`src/rtl/fpu_pkg.sv`:
```
// Shared FPU definitions: flag bit positions, result class encoding and
// the canonical quiet-NaN fields used when packing the result word.
package fpu_pkg;

  localparam int FLG_W = 5;

  // out_flags layout {nan, inf, overflow, underflow, zero}
  localparam int FLG_ZERO = 0;
  localparam int FLG_UNF  = 1;
  localparam int FLG_OVF  = 2;
  localparam int FLG_INF  = 3;
  localparam int FLG_NAN  = 4;

  // sticky_flags layout {invalid, overflow, underflow, inexact, zero}
  localparam int STK_ZERO    = 0;
  localparam int STK_INEXACT = 1;
  localparam int STK_UNF     = 2;
  localparam int STK_OVF     = 3;
  localparam int STK_INVALID = 4;

  typedef enum logic [2:0] {
    CLS_NAN  = 3'd0,
    CLS_INF  = 3'd1,
    CLS_OVF  = 3'd2,
    CLS_UNF  = 3'd3,
    CLS_ZERO = 3'd4,
    CLS_NORM = 3'd5
  } res_class_t;

  // Canonical quiet NaN: positive sign, all-ones exponent, only the frac MSB set.
  localparam logic QNAN_SIGN  = 1'b0;
  localparam logic QNAN_QUIET = 1'b1;

  // Maps a result's flag word onto the sticky accumulator layout.
  function automatic logic [FLG_W-1:0] sticky_bits(input logic [FLG_W-1:0] flags,
                                                   input logic               inexact);
    logic [FLG_W-1:0] s;
    s              = '0;
    s[STK_INVALID] = flags[FLG_NAN];
    s[STK_OVF]     = flags[FLG_OVF];
    s[STK_UNF]     = flags[FLG_UNF];
    s[STK_INEXACT] = inexact;
    s[STK_ZERO]    = flags[FLG_ZERO];
    return s;
  endfunction

endpackage

```
`src/rtl/fp_result_flag_unit_if.sv`:
```
// Bus bundle for fp_result_flag_unit: input result, output word and the
// sticky-flag status port.
interface fp_result_flag_unit_if
  import fpu_pkg::*;
#(
  parameter int EXP_W = 8,
  parameter int MAN_W = 24
);

  // Both sides use plain valid/ready: a word moves on a rising edge where
  // valid and ready are both high; a producer holding valid keeps its data
  // stable until that edge, and ready may depend combinationally on the
  // consumer side but never on valid.
  logic                   in_valid;
  logic                   in_ready;
  logic                   res_s;
  logic [MAN_W-1:0]       res_m;
  logic [EXP_W+1:0]       res_e;
  logic                   initial_zero_flag;
  logic                   initial_inf_flag;
  logic                   initial_nan_flag;
  logic                   in_inexact;

  logic                   out_valid;
  logic                   out_ready;
  logic [EXP_W+MAN_W-1:0] out_result;
  logic [FLG_W-1:0]       out_flags;
  logic                   out_inexact;

  logic                   clr_sticky;
  logic [FLG_W-1:0]       sticky_flags;

  modport master (
    output in_valid, res_s, res_m, res_e,
           initial_zero_flag, initial_inf_flag, initial_nan_flag, in_inexact,
           out_ready, clr_sticky,
    input  in_ready, out_valid, out_result, out_flags, out_inexact, sticky_flags
  );

  modport slave (
    input  in_valid, res_s, res_m, res_e,
           initial_zero_flag, initial_inf_flag, initial_nan_flag, in_inexact,
           out_ready, clr_sticky,
    output in_ready, out_valid, out_result, out_flags, out_inexact, sticky_flags
  );

endinterface

```
`src/rtl/fp_result_classify.sv`:
```
// Combinational classification of a rounded result into NaN/Inf/Overflow/
// Zero/Underflow/Normal, plus IEEE-754 packing and per-result flags.
module fp_result_classify
  import fpu_pkg::*;
#(
  parameter int EXP_W = 8,
  parameter int MAN_W = 24
) (
  input  logic                   res_s,
  input  logic [MAN_W-1:0]       res_m,
  input  logic [EXP_W+1:0]       res_e,
  input  logic                   zero_in,
  input  logic                   inf_in,
  input  logic                   nan_in,
  input  logic                   inexact_in,
  output logic [EXP_W+MAN_W-1:0] result,
  output logic [FLG_W-1:0]       flags,
  output logic                   inexact
);

  localparam logic [EXP_W+1:0] E_OVF_MIN = {2'b00, {EXP_W{1'b1}}};

  res_class_t cls;
  logic       e_neg;
  logic       e_ovf;
  logic       e_unf;

  // res_e is two's complement: the MSB alone marks a negative exponent.
  assign e_neg = res_e[EXP_W+1];
  assign e_ovf = !e_neg && (res_e >= E_OVF_MIN);
  assign e_unf = e_neg || (res_e == '0);

  always_comb begin
    if (nan_in)                        cls = CLS_NAN;
    else if (inf_in)                   cls = CLS_INF;
    else if (zero_in || res_m == '0)   cls = CLS_ZERO;
    else if (e_ovf)                    cls = CLS_OVF;
    else if (e_unf)                    cls = CLS_UNF;
    else                               cls = CLS_NORM;
  end

  always_comb begin
    result  = '0;
    flags   = '0;
    inexact = 1'b0;
    case (cls)
      CLS_NAN: begin
        result         = {QNAN_SIGN, {EXP_W{1'b1}}, QNAN_QUIET, {(MAN_W-2){1'b0}}};
        flags[FLG_NAN] = 1'b1;
      end
      CLS_INF: begin
        result         = {res_s, {EXP_W{1'b1}}, {(MAN_W-1){1'b0}}};
        flags[FLG_INF] = 1'b1;
      end
      CLS_OVF: begin
        result         = {res_s, {EXP_W{1'b1}}, {(MAN_W-1){1'b0}}};
        flags[FLG_INF] = 1'b1;
        flags[FLG_OVF] = 1'b1;
        inexact        = 1'b1;
      end
      CLS_UNF: begin
        // Flush-to-zero: no subnormal encoding is produced.
        result          = {res_s, {EXP_W{1'b0}}, {(MAN_W-1){1'b0}}};
        flags[FLG_UNF]  = 1'b1;
        flags[FLG_ZERO] = 1'b1;
        inexact         = 1'b1;
      end
      CLS_ZERO: begin
        result          = {res_s, {EXP_W{1'b0}}, {(MAN_W-1){1'b0}}};
        flags[FLG_ZERO] = 1'b1;
      end
      default: begin
        result  = {res_s, res_e[EXP_W-1:0], res_m[MAN_W-2:0]};
        inexact = inexact_in;
      end
    endcase
  end

endmodule

```
`src/rtl/fp_result_flag_unit.sv`:
```
// Result classification/flag stage with one registered valid/ready output.
// Optional sticky exception accumulator enabled by FPU_STICKY_FLAGS_EN.
module fp_result_flag_unit
  import fpu_pkg::*;
#(
  parameter int EXP_W = 8,
  parameter int MAN_W = 24
) (
  input logic                  CLK,
  input logic                  RST,
  fp_result_flag_unit_if.slave bus
);

  localparam int RES_W = EXP_W + MAN_W;

  logic [RES_W-1:0] cls_result;
  logic [FLG_W-1:0] cls_flags;
  logic             cls_inexact;

  logic             out_valid_q;
  logic [RES_W-1:0] out_result_q;
  logic [FLG_W-1:0] out_flags_q;
  logic             out_inexact_q;

  logic             in_ready;
  logic             out_fire;

  fp_result_classify #(
    .EXP_W (EXP_W),
    .MAN_W (MAN_W)
  ) u_classify (
    .res_s      (bus.res_s),
    .res_m      (bus.res_m),
    .res_e      (bus.res_e),
    .zero_in    (bus.initial_zero_flag),
    .inf_in     (bus.initial_inf_flag),
    .nan_in     (bus.initial_nan_flag),
    .inexact_in (bus.in_inexact),
    .result     (cls_result),
    .flags      (cls_flags),
    .inexact    (cls_inexact)
  );

  assign in_ready = bus.out_ready | ~out_valid_q;
  assign out_fire = out_valid_q & bus.out_ready;

  // When ready the register either loads a new word or drops valid (bubble);
  // data is only rewritten on a real transfer so it persists across bubbles.
  always_ff @(posedge CLK) begin
    if (!RST) begin
      out_valid_q   <= 1'b0;
      out_result_q  <= '0;
      out_flags_q   <= '0;
      out_inexact_q <= 1'b0;
    end else if (in_ready) begin
      out_valid_q <= bus.in_valid;
      if (bus.in_valid) begin
        out_result_q  <= cls_result;
        out_flags_q   <= cls_flags;
        out_inexact_q <= cls_inexact;
      end
    end
  end

  assign bus.in_ready    = in_ready;
  assign bus.out_valid   = out_valid_q;
  assign bus.out_result  = out_result_q;
  assign bus.out_flags   = out_flags_q;
  assign bus.out_inexact = out_inexact_q;

`ifdef FPU_STICKY_FLAGS_EN
  logic [FLG_W-1:0] sticky_q;

  // Clear takes effect before the OR, so a same-cycle clear keeps only the
  // word that is transferring.
  always_ff @(posedge CLK) begin
    if (!RST) begin
      sticky_q <= '0;
    end else if (out_fire) begin
      sticky_q <= (bus.clr_sticky ? '0 : sticky_q) | sticky_bits(out_flags_q, out_inexact_q);
    end else if (bus.clr_sticky) begin
      sticky_q <= '0;
    end
  end

  assign bus.sticky_flags = sticky_q;
`else
  logic unused_sticky_inputs;
  assign unused_sticky_inputs = bus.clr_sticky ^ out_fire;
  assign bus.sticky_flags     = '0;
`endif

endmodule

```
`src/flat_wrapper.sv`:
```
// flat-port wrapper written by rule: the top's interface ports become plain ports
module fp_result_flag_unit_flat import fpu_pkg::*;
#(
  parameter int EXP_W = 8,
  parameter int MAN_W = 24
)
  (CLK, RST, bus_in_valid, bus_res_s, bus_res_m, bus_res_e, bus_initial_zero_flag, bus_initial_inf_flag, bus_initial_nan_flag, bus_in_inexact, bus_out_ready, bus_clr_sticky, bus_in_ready, bus_out_valid, bus_out_result, bus_out_flags, bus_out_inexact, bus_sticky_flags);
  fp_result_flag_unit_if #(.EXP_W(EXP_W), .MAN_W(MAN_W)) bus_i ();
  input logic CLK;
  input logic RST;
  input wire logic [$bits(bus_i.in_valid)-1:0] bus_in_valid;
  input wire logic [$bits(bus_i.res_s)-1:0] bus_res_s;
  input wire logic [$bits(bus_i.res_m)-1:0] bus_res_m;
  input wire logic [$bits(bus_i.res_e)-1:0] bus_res_e;
  input wire logic [$bits(bus_i.initial_zero_flag)-1:0] bus_initial_zero_flag;
  input wire logic [$bits(bus_i.initial_inf_flag)-1:0] bus_initial_inf_flag;
  input wire logic [$bits(bus_i.initial_nan_flag)-1:0] bus_initial_nan_flag;
  input wire logic [$bits(bus_i.in_inexact)-1:0] bus_in_inexact;
  input wire logic [$bits(bus_i.out_ready)-1:0] bus_out_ready;
  input wire logic [$bits(bus_i.clr_sticky)-1:0] bus_clr_sticky;
  output wire logic [$bits(bus_i.in_ready)-1:0] bus_in_ready;
  output wire logic [$bits(bus_i.out_valid)-1:0] bus_out_valid;
  output wire logic [$bits(bus_i.out_result)-1:0] bus_out_result;
  output wire logic [$bits(bus_i.out_flags)-1:0] bus_out_flags;
  output wire logic [$bits(bus_i.out_inexact)-1:0] bus_out_inexact;
  output wire logic [$bits(bus_i.sticky_flags)-1:0] bus_sticky_flags;
  assign bus_i.in_valid = bus_in_valid;
  assign bus_i.res_s = bus_res_s;
  assign bus_i.res_m = bus_res_m;
  assign bus_i.res_e = bus_res_e;
  assign bus_i.initial_zero_flag = bus_initial_zero_flag;
  assign bus_i.initial_inf_flag = bus_initial_inf_flag;
  assign bus_i.initial_nan_flag = bus_initial_nan_flag;
  assign bus_i.in_inexact = bus_in_inexact;
  assign bus_i.out_ready = bus_out_ready;
  assign bus_i.clr_sticky = bus_clr_sticky;
  assign bus_in_ready = bus_i.in_ready;
  assign bus_out_valid = bus_i.out_valid;
  assign bus_out_result = bus_i.out_result;
  assign bus_out_flags = bus_i.out_flags;
  assign bus_out_inexact = bus_i.out_inexact;
  assign bus_sticky_flags = bus_i.sticky_flags;
  fp_result_flag_unit #(.EXP_W(EXP_W), .MAN_W(MAN_W)) u_core (.CLK(CLK), .RST(RST), .bus(bus_i));
endmodule
```
`config.mk`:
```
export PLATFORM = asap7
export DESIGN_NAME = fp_result_flag_unit_flat
export DESIGN_NICKNAME = d
export VERILOG_FILES = /design/src/rtl/fpu_pkg.sv /design/src/rtl/fp_result_flag_unit_if.sv /design/src/rtl/fp_result_classify.sv /design/src/rtl/fp_result_flag_unit.sv /design/src/flat_wrapper.sv
export SDC_FILE = /design/constraint.sdc
export NUM_CORES = 1
export LEC_CHECK = 0
export BUFFER_PORTS_ARGS = -buffer_cell BUFx4_ASAP7_75t_R
export CAP_MARGIN = 20
export CORE_MARGIN = 1.5
export CORE_UTILIZATION = 48
export CORNER = TC
export CTS_BUF_LIST = BUFx16f_ASAP7_75t_R
export CTS_CLUSTER_DIAMETER = 20
export CTS_CLUSTER_SIZE = 28
export DETAILED_ROUTE_END_ITERATION = 8
export GPL_ROUTABILITY_DRIVEN = 0
export PLACE_DENSITY = 0.78
export SETUP_SLACK_MARGIN = 40.0
export SLEW_MARGIN = 25
export SYNTH_ARGS = -nofsm -noshare
export SYNTH_HDL_FRONTEND = slang
export SYNTH_HIERARCHICAL = 1
export SYNTH_MINIMUM_KEEP_SIZE = 0
export SYNTH_SLANG_ARGS = --single-unit
```
`constraint.sdc`:
```
# times in ps, capacitances in fF
create_clock -name CLK -period 300 [get_ports CLK]
set_clock_uncertainty 5 [all_clocks]
set_input_delay 15 -clock CLK [delete_from_list [all_inputs] [get_ports CLK]]
set_output_delay 15 -clock CLK [all_outputs]
set_load 2 [all_outputs]
```
==> results of run 1 <==
-- worst max-delay path: cells and delay by family --
family | cells | cell delay (ps)
AO/OA/AOI/OAI | 4 | 124
AND/OR/NAND/NOR | 3 | 105
buffers and inverters | 1 | 23
-- cells in the mapped netlist (all sizes together), types with 3 or more instances --
cell    count
AND2        3
AND3       24
AND4        3
AO21       11
BUF        26
DFFHQN     39
INV        44
NAND2      38
OA21       12
OA211      39
OR4         5
OR5         3
-- power groups by stage --
| stage | combinational [mW] | clock [mW] | sequential, mW |
|---|---|---|---|
| after global routing | 0.0992 | 0.181 | 0.176 |
| after detailed placement | 0.0944 | 0 | 0.179 |
| after CTS | 0.0948 | 0.176 | 0.176 |
| final | 0.0941 | 0.175 | 0.176 |
| after floorplan | 0.0604 | 0 | 0.178 |
| after global placement | 0.0941 | 0 | 0.179 |
-- kinds of logic (layout without fill, tap and decap cells) --
kind of cell           count (synthesis)  after routing  synth area share (%)
AOI/OAI and AO/OA                     68             68                  25.1
buffers and inverters                 70            137                  14.2
DFF                                   39             39                  36.8
other                                  1              5                 0.141
and+or+nand+nor                       80             80                  23.8
-- sequential cells by signal, indices dropped and copies added (netlist names) --
signal,count
u_core/bus.out_flags,5
u_core/bus.out_result,32
u_core/bus.out_inexact,1
u_core/bus.out_valid,1
-- per-layer routing --
layer / GRT usage (%) / up-vias / share of wire [%]
M7: 0 / - / 0
M6: 0 / 0 / 0
M5: 2.60 / 0 / 5.2
M4: 3.66 / 38 / 12
M3: 12.7 / 174 / 43
M2: 15.6 / 1219 / 39
M1: - / 999 / -
-- area by class of cell --
cell class              count  area (µm²)
fillers                   373        21.7
tie cells                   5       0.219
clock inverters             1      0.0437
repair buffers             87        8.86
well taps                  58        1.69
flip-flops and latches     39        11.4
clock buffers               5        1.60
multi-input cells         148        15.1
inverters                  44        1.92
-- final timing paths --
path                            cells after the start  slack [ps]                      start                         to
worst max register to register                      4          72       u_core/bus.out_valid   u_core/bus.out_result[1]
worst min-delay path                                2           5               bus_in_valid       u_core/bus.out_valid
worst max-delay path                                8          59              bus_res_m[11]  u_core/bus.out_result[27]
worst min register to register                      2          78  u_core/bus.out_result[14]  u_core/bus.out_result[14]
-- stage by stage --
stage	setup slack (ps)	area, µm²	hold slack, ps	std cells	total power, mW
2_1_floorplan	39.0	31.1	20.9	262	0.239
3_3_place_gp	20.6	39.2	47.2	381	0.273
3_5_place_dp	21.4	39.2	47.6	381	0.273
4_1_cts	59.6	40.8	4.45	387	0.446
5_1_grt	52.6	40.8	4.80	387	0.456
6_report	59.2	40.8	5.17	387	0.445
==> results.ini, run 1 <==
[global_routing]
grt_util_all_layers_pct=7.04
grt_pass1_vias=2404
grt_first_pass_wirelength_um=1120
grt_max_degree=76
grt_overflow=0

[setup_path]
max_stage_delay_ps=48
endpoint_kind=flop
crit_path_max_fanout=8
start_kind=input port
cp_cell_sequence=BUFx4, OR4x1, OR5x1, OA31x2, AO21x2, OA211x2, AO21x1, AND2x2
worstSetupPathType=in -> reg
crit_required_ps=329
critPathArrivalTime_ps=269
crit_slowest_cell=OR5x1

[detailed_routing]
dr_wl_m3_um=302
drt-total-wl_um=699
dr.pass1.iters=3
via_count=2430
ant_nets=0
routedWlPerCell_um=1.81
routed-wl-m4_um=86
drc=0
routed_via_density=6.28
wirelength_m2_um=273
drt-initial-drc-count=49

[synthesis]
synth_cell_types=25
synth_cells=258
syn_area_um2=30.9
synth_area_leaders=DFFHQNx1, OA211x2, NAND2x1, INVx1, BUFx2
synth-seq-area-share_pct=36.8
synth_top_cell_by_area=DFFHQNx1
ys_ff_latch=39
yosysWarnings=34
netlist.area_leader.share_pct=36.8
postSynthAreaPerCell_um2=0.120
async_flop_share_pct=0
synth_flop_cell=DFFHQNx1

[die]
die_area_um2=122
fp.dieH_um=11.0
initial_core_util_pct=49.4
die_w_um=11.0
coreArea_um2=62.6
rows=29
ioPinCount=89

[sta]
slew_violations=0
max_freq_mhz=4150
hold_violations=0
setup_tns_ps=0
tightestPinTransition_ps=132
slew_headroom_pct=58.8
fin_crit_ps=241
fin_crit_sh_pct=80.3
rsz0062_at_grt=no
setup_viol=0

[placed_design]
dp_hpwl_um=536
port_buffers=82

[cts]
tritoncts=built
path_clk_slew_ps=10
hold_buffers=0
cts-resized-gates=0
cts_made_buffers=5
post-cts-setup-buffers=0
root_buffer=BUFx16f
htree_levels=2
clk_latency_ps=39
cts_num_sinks=39
clock_path_buffers=2

[layout]
finish.utilization_pct=65.3
layout_commonest_cell=BUFx4
final_nets=374
area_growth_pct=32.0
drive_gt1_share_pct=51.4
antenna_cells=0
layout_common_cells=BUFx4, INVx1, OA211x2, DFFHQNx1, NAND2x1

[power_and_ir_drop]
p_comb_share_pct=21.2
switching_share_pct=24.1
p_int_mw=0.337
pwr-share-seq_pct=39.5
vdd_ir_drop_max_mv=3.76
p_per_area_nw_per_um2=10900
pwr-share-clk_pct=39.3
p_sw_mw=0.107
p_leak_nw=37.9

[outcome]
outcome=completed

[job]
cap_violations=0

[hold_path]
hp-class=in -> reg

(Power assumes the default switching activity.)
==> run 2: changes to the inputs <==
Settings changed: ABC_AREA set to 1, PLACE_DENSITY 0.78 to 0.75.
Clock period 300 ps to 230 ps, I/O delays scaled along.
==> run 2 against run 1 <==
Sequential share of layout area is 8.2 points lower; via count rose by 16%; cell area is 42% higher; worst hold slack worse by 1.3 ps; largest power group is now clock; die area is 22% higher; total power rose by 51%; routed wire length grew 20%; global-route usage fell by 0.11 points.
==> results.ini, run 2 <==
[outcome]
outcome=completed

[detailed_routing]
routedWlPerCell_um=1.62
drc=0
routed_via_density=5.48
ant_nets=0
drt-initial-drc-count=46
via_count=2830
drt-total-wl_um=836
dr.pass1.iters=2

[die]
fp.dieH_um=12.2
coreArea_um2=81.3
rows=33
die_area_um2=148
die_w_um=12.2
ioPinCount=89
initial_core_util_pct=49.6

[placed_design]
port_buffers=82
dp_slack_ps=-27.3
dp_hpwl_um=620
post_dp_cell_area_um2=51.7

[synthesis]
yosysMostFrequentCell=INVx1
ys_ff_latch=39
async_flop_share_pct=0
synth_cells=334
netlist.area_leader.share_pct=28.2
synth_cell_types=21
postSynthAreaPerCell_um2=0.121
synth-seq-area-share_pct=28.2
syn_area_um2=40.3
synth-compound-area-share_pct=16.8
synthXorXnorAreaFrac_pct=0
synth_comb_area_leader=simple AND/OR/NAND/NOR gates
synth_area_leaders=DFFHQNx1, OAI21x1, NOR2x2, AND2x2, NOR2x1
synth_top_cell_by_area=DFFHQNx1
synth_flop_cell=DFFHQNx1
yosysWarnings=34
yosys.area_share.adder_pct=0
synthTopCellsByCount=INVx1, OAI21x1, AND2x2, DFFHQNx1, NOR2x2
synth_simple_gate_area_share_pct=38.9

[setup_path]
critPathArrivalTime_ps=227
r2r-end=u_core/bus.out_result[16]
cp_cell_sequence=BUFx6f, NOR2x2, AND2x4, NAND2x2, NOR2x1, AOI21x1, AOI21x1, NAND2x2, BUFx6f, OAI21x1, OAI21x1, NOR2x2
r2r-start=u_core/bus.out_valid
worstSetupPathType=in -> reg
r2r_cells=4
crit_required_ps=258
rrSetupSlack_ps=32
max_stage_delay_ps=30
crit_slowest_cell=NAND2x2
endpoint_kind=flop
start_kind=input port
crit_path_max_fanout=5
cp-startpoint=bus_res_m[20]

[cts]
clock_path_buffers=2
cts_made_buffers=5
tritoncts=built
clk_latency_ps=40
root_buffer=BUFx16f
cts_num_sinks=39
path_clk_slew_ps=11
htree_levels=2

[power_and_ir_drop]
vdd_ir_drop_max_mv=5.64
p_per_area_nw_per_um2=11600
p_leak_nw=55.3

[sta]
fin_crit_sh_pct=86.3
max_freq_mhz=5040
fin_crit_ps=198
hold-worst-slack_ps=3.82
rsz0062_at_grt=yes
tightestPinTransition_ps=153
setup_viol=0
slew_headroom_pct=52.2
setup_ws_ps=31.6
slew_violations=0
hold_violations=0

[global_routing]
grt_pass1_vias=2852
grt_overflow=0
grt_max_degree=47
grt_first_pass_wirelength_um=1350
grt_util_all_layers_pct=6.93

[layout]
final_nets=494
layout_common_cells=OAI21x1, BUFx4, INVx1, NOR2x2, AND2x2
fillers=394
largest_reg_flops=32
layout_commonest_cell=OAI21x1
antenna_cells=0
area_growth_pct=43.5
finalInstanceArea_um2=57.8
drive_gt1_share_pct=56.2

[hold_path]
hp-class=in -> reg
whs_path_depth=3
min_to=u_core/bus.out_valid
worstHoldStart=bus_out_ready

[job]
cap_violations=0

[run 2: cell types whose count changed after synthesis, sizes merged, moves of 11 or more]
cell   before  now
OA211      39    0
AND2        3   44
AO21       11    0
OA21       12    0
NOR2        2   64
OAI21       1   53
INV        44   61
NAND2      38   14
[run 2: routing by layer]
metal | track usage, % | wire length, µm | vias up
M7 | 0 | 0 | -
M5 | 3.74 | 68 | 0
M6 | 0 | 0 | 0
M2 | 14.8 | 313 | 1404
M1 | - | - | 1228
M4 | 2.22 | 59 | 60
M3 | 13.3 | 395 | 138
[run 2: worst max path at each step]
stage,cells past startpoint,endpoint,slack (ps)
final,12,u_core/bus.out_result[26],32
after global placement,11,u_core/bus.out_result[15],-25
after detailed placement,10,u_core/bus.out_result[6],-27
after global routing,12,u_core/bus.out_result[26],24
after CTS,10,u_core/bus.out_result[24],31
after floorplan,11,u_core/bus.out_result[10],14
[run 2: per-stage QoR]
step | TNS, ps | std cells | total power [mW] | util, %
after floorplan | 0 | 338 | 0.364 | -
after global placement | -740 | 494 | 0.419 | 63.6
after detailed placement | -783 | 494 | 0.421 | 63.6
after CTS | 0 | 512 | 0.663 | 68.2
after global routing | 0 | 516 | 0.691 | 71.1
final | 0 | 516 | 0.671 | 71.1
[run 2: worst max-delay path: cells and delay by family]
| kind | cells | cell delay (ps) |
|---|---|---|
| and+or+nand+nor | 6 | 100 |
| AOI/OAI and AO/OA | 4 | 73 |
| buffers and inverters | 2 | 38 |
[run 2: area by class of cell]
class                      instances  area (µm²)  area share [%]
clock buffer                       5        1.60            2.77
multi-input combinational        207        24.2            41.8
clock inverter                     2       0.117           0.202
tap                               66        1.92            3.33
tie                                5       0.219           0.378
timing repair buffer             131        15.4            26.6
sequential                        39        11.4            19.7
inverter                          61        3.00            5.19
[run 2: where the power goes]
group          leakage (nW)  internal (mW)  switching [mW]  total, mW
Combinational          43.8          0.110          0.0997      0.209
Clock                  2.66          0.152          0.0829      0.235
Sequential             8.82          0.220         0.00753      0.227
[run 2: repair_timing]
item                       CTS  global route
pin swaps                   37            36
setup buffers                8             3
hold endpoints to repair     1             0
setup endpoints to repair   38            38
hold buffers                 1             0
gates cloned                 2             1
resized for setup           44            51
[run 2: logic make-up after synthesis]
kind of cell           Yosys count
AND/OR/NAND/NOR                149
buffers and inverters           87
AO/OA/AOI/OAI                   58
flip-flops                      39
other                            1
==> run 3: changes to the inputs <==
Settings changed: PLACE_DENSITY 0.75 to 0.77, RECOVER_POWER set to 25, SYNTH_HIERARCHICAL 1 to not set, SYNTH_MINIMUM_KEEP_SIZE 0 to not set.
Clock period 230 ps to 200 ps, I/O delays scaled along.
==> run 3 against run 2 <==
Non-clock buffer count increased by 9; area after synthesis decreased by 18%; combinational power shrank 32%; setup slack worse by 39 ps; synthesized cell count decreased by 19%; clock-buffer cell count unchanged; total power is 1.6% lower; via count decreased by 3.7%; the run now ends with negative setup slack unresolved; first-iteration DRC count fell by 20%; utilization up 2.9 points; sequential share of layout area up 3.3 points.
==> results.ini, run 3 <==
[detailed_routing]
routed_via_density=5.90
dr.max_layer_used=M5
ant_nets=0
via_count=2724
wirelength_m2_um=301
drt-total-wl_um=780
routed-wl-m4_um=87
routedWlPerCell_um=1.69
dr.pass1.iters=4
drt-initial-drc-count=37
drc=0
dr_wl_m3_um=363

[layout]
final_nets=445
antenna_cells=0
drive_gt1_share_pct=41.3
largest_reg_flops=32
finalInstanceArea_um2=49.5
final_cells=462
layout_common_cells=BUFx4, INVx1, AOI21x1, BUFx3, DFFHQNx1
layout_commonest_cell=BUFx4
area_growth_pct=50.0

[cts]
tritoncts=built
cts_num_sinks=39
cts_made_buffers=5
clock_path_buffers=2
clk_latency_ps=39
path_clk_slew_ps=11
htree_levels=2
root_buffer=BUFx16f

[setup_path]
max_stage_delay_ps=55
cp_cell_sequence=NOR2x1, INVx2, AND2x6, INVx6, AO21x1, OA211x2
crit_path_max_fanout=12
crit_slowest_cell=DFFHQNx1
cp_top_family=compound AO/OA/AOI/OAI gates
start_kind=flop
worstSetupPathType=reg -> reg
endpoint_kind=flop
critPathArrivalTime_ps=238
path_buf_inv=2
crit_required_ps=230

[hold_path]
hp-class=in -> reg

[placed_design]
dp_hpwl_um=604
dp_slack_ps=-37.2
place_inst=446
port_buffers=82
post_dp_cell_area_um2=46.5

[synthesis]
synth_flop_cell=DFFHQNx1
yosysMostFrequentCell=INVx1
synthTopCellsByCount=INVx1, AOI21x1, DFFHQNx1, AO21x1, NAND3x1
postSynthAreaPerCell_um2=0.123
syn_area_um2=33.0
netlist.area_leader.share_pct=34.5
synth_cells=269
yosysWarnings=1
ys_ff_latch=39
synth-seq-area-share_pct=34.5
synth_cell_types=21
synth_area_leaders=DFFHQNx1, AOI21x1, NAND3x1, AO21x1, INVx1
synth_top_cell_by_area=DFFHQNx1
async_flop_share_pct=0

[power_and_ir_drop]
p_per_area_nw_per_um2=13400
vdd_ir_drop_max_mv=5.23
p_leak_nw=48.0

[sta]
fin_crit_ps=207
tightestPinTransition_ps=62.4
hold-worst-slack_ps=5.98
slew_headroom_pct=80.5
slew_violations=0
max_freq_mhz=4830
setup_ws_ps=-7.19
hold_violations=0
fin_crit_sh_pct=104
setup_viol=17
rsz0062_at_grt=yes

[outcome]
outcome=complete, but fails checks
violations=negative setup slack

[global_routing]
grt_overflow=0
grt_max_degree=25
grt_first_pass_wirelength_um=1240
grt_util_all_layers_pct=7.61
grt_pass1_vias=2642

[die]
rows=30
die_w_um=11.3
initial_core_util_pct=49.3
die_area_um2=127
coreArea_um2=66.9
fp.dieH_um=11.3
ioPinCount=89

[job]
cap_violations=0

[run 3: cell count changes in the layout (fill, tap and decap cells not counted), sizes merged, moves of 9 or more]
cell,delta
AND2,-38
AND3,-16
AO21,+37
AOI21,+43
BUF,+9
NAND3,+22
NOR2,-42
OAI21,-51
[run 3: worst paths after layout]
kind                          endpoint                       from  slack (ps)  depth (start not counted)
max reg2reg  u_core.bus.out_result[31]       u_core.bus.out_valid          -7                          6
min            u_core.bus.out_flags[3]       bus_initial_nan_flag           6                          4
max          u_core.bus.out_result[31]       u_core.bus.out_valid          -7                          6
min reg2reg  u_core.bus.out_result[11]  u_core.bus.out_result[11]          61                          2
[run 3: power breakdown]
group          internal [mW]  switching [mW]  leakage [nW]
clock                  0.176          0.0944          2.69
combinational         0.0730          0.0699          36.7
sequential             0.243         0.00452          8.67
total                  0.492           0.169          48.0
[run 3: cell families (layout without fill, tap and decap cells)]
| logic type | Yosys count | count (layout) | share of synthesized area [%] |
|---|---|---|---|
| flip-flops | 39 | 39 | 34.5 |
| AO/OA/AOI/OAI | 90 | 90 | 28.5 |
| AND/OR/NAND/NOR | 68 | 68 | 25.1 |
| buffers and inverters | 71 | 200 | 11.8 |
| other | 1 | 5 | 0.133 |
[run 3: area by class of cell]
class,instances,area [µm²]
Timing Repair inverter,1,0.117
Multi-Input combinational cell,158,17.8
Clock buffer,5,1.60
Inverter,51,2.35
Timing Repair Buffer,140,14.1
Tap cell,60,1.75
Sequential cell,39,11.4
Tie cell,5,0.219
Fill cell,363,17.4
Clock inverter,3,0.160
[run 3: through the flow]
stage | setup TNS, ps | util (%) | total power [mW]
after global placement | -966 | 69.5 | 0.387
after CTS | -91.3 | 73.5 | 0.660
final | -64.8 | 74.0 | 0.661
after detailed placement | -997 | 69.5 | 0.388
after global routing | -223 | 74.0 | 0.677
after floorplan | -658 | - | 0.321
[run 3: layer usage]
layer,up-vias,GRT usage (%)
M7,-,0
M6,0,0
M5,0,2.12
M4,36,3.28
M3,150,14.6
M2,1429,17.0
M1,1109,-
[run 3: worst register-to-register path, stage by stage (launching register included)]
cell and delay [ps]:
DFFHQNx1 55, NOR2x1 20, INVx2 15, AND2x6 34, INVx6 16, AO21x1 24
OA211x2 34
[run 3: timing repair]
action,CTS,global route
setup endpoints to repair,39,39
hold endpoints to repair,3,0
cloned,1,2
gates resized for setup,10,5
hold buffers,3,0
pin swaps,4,3
setup buffers,2,0
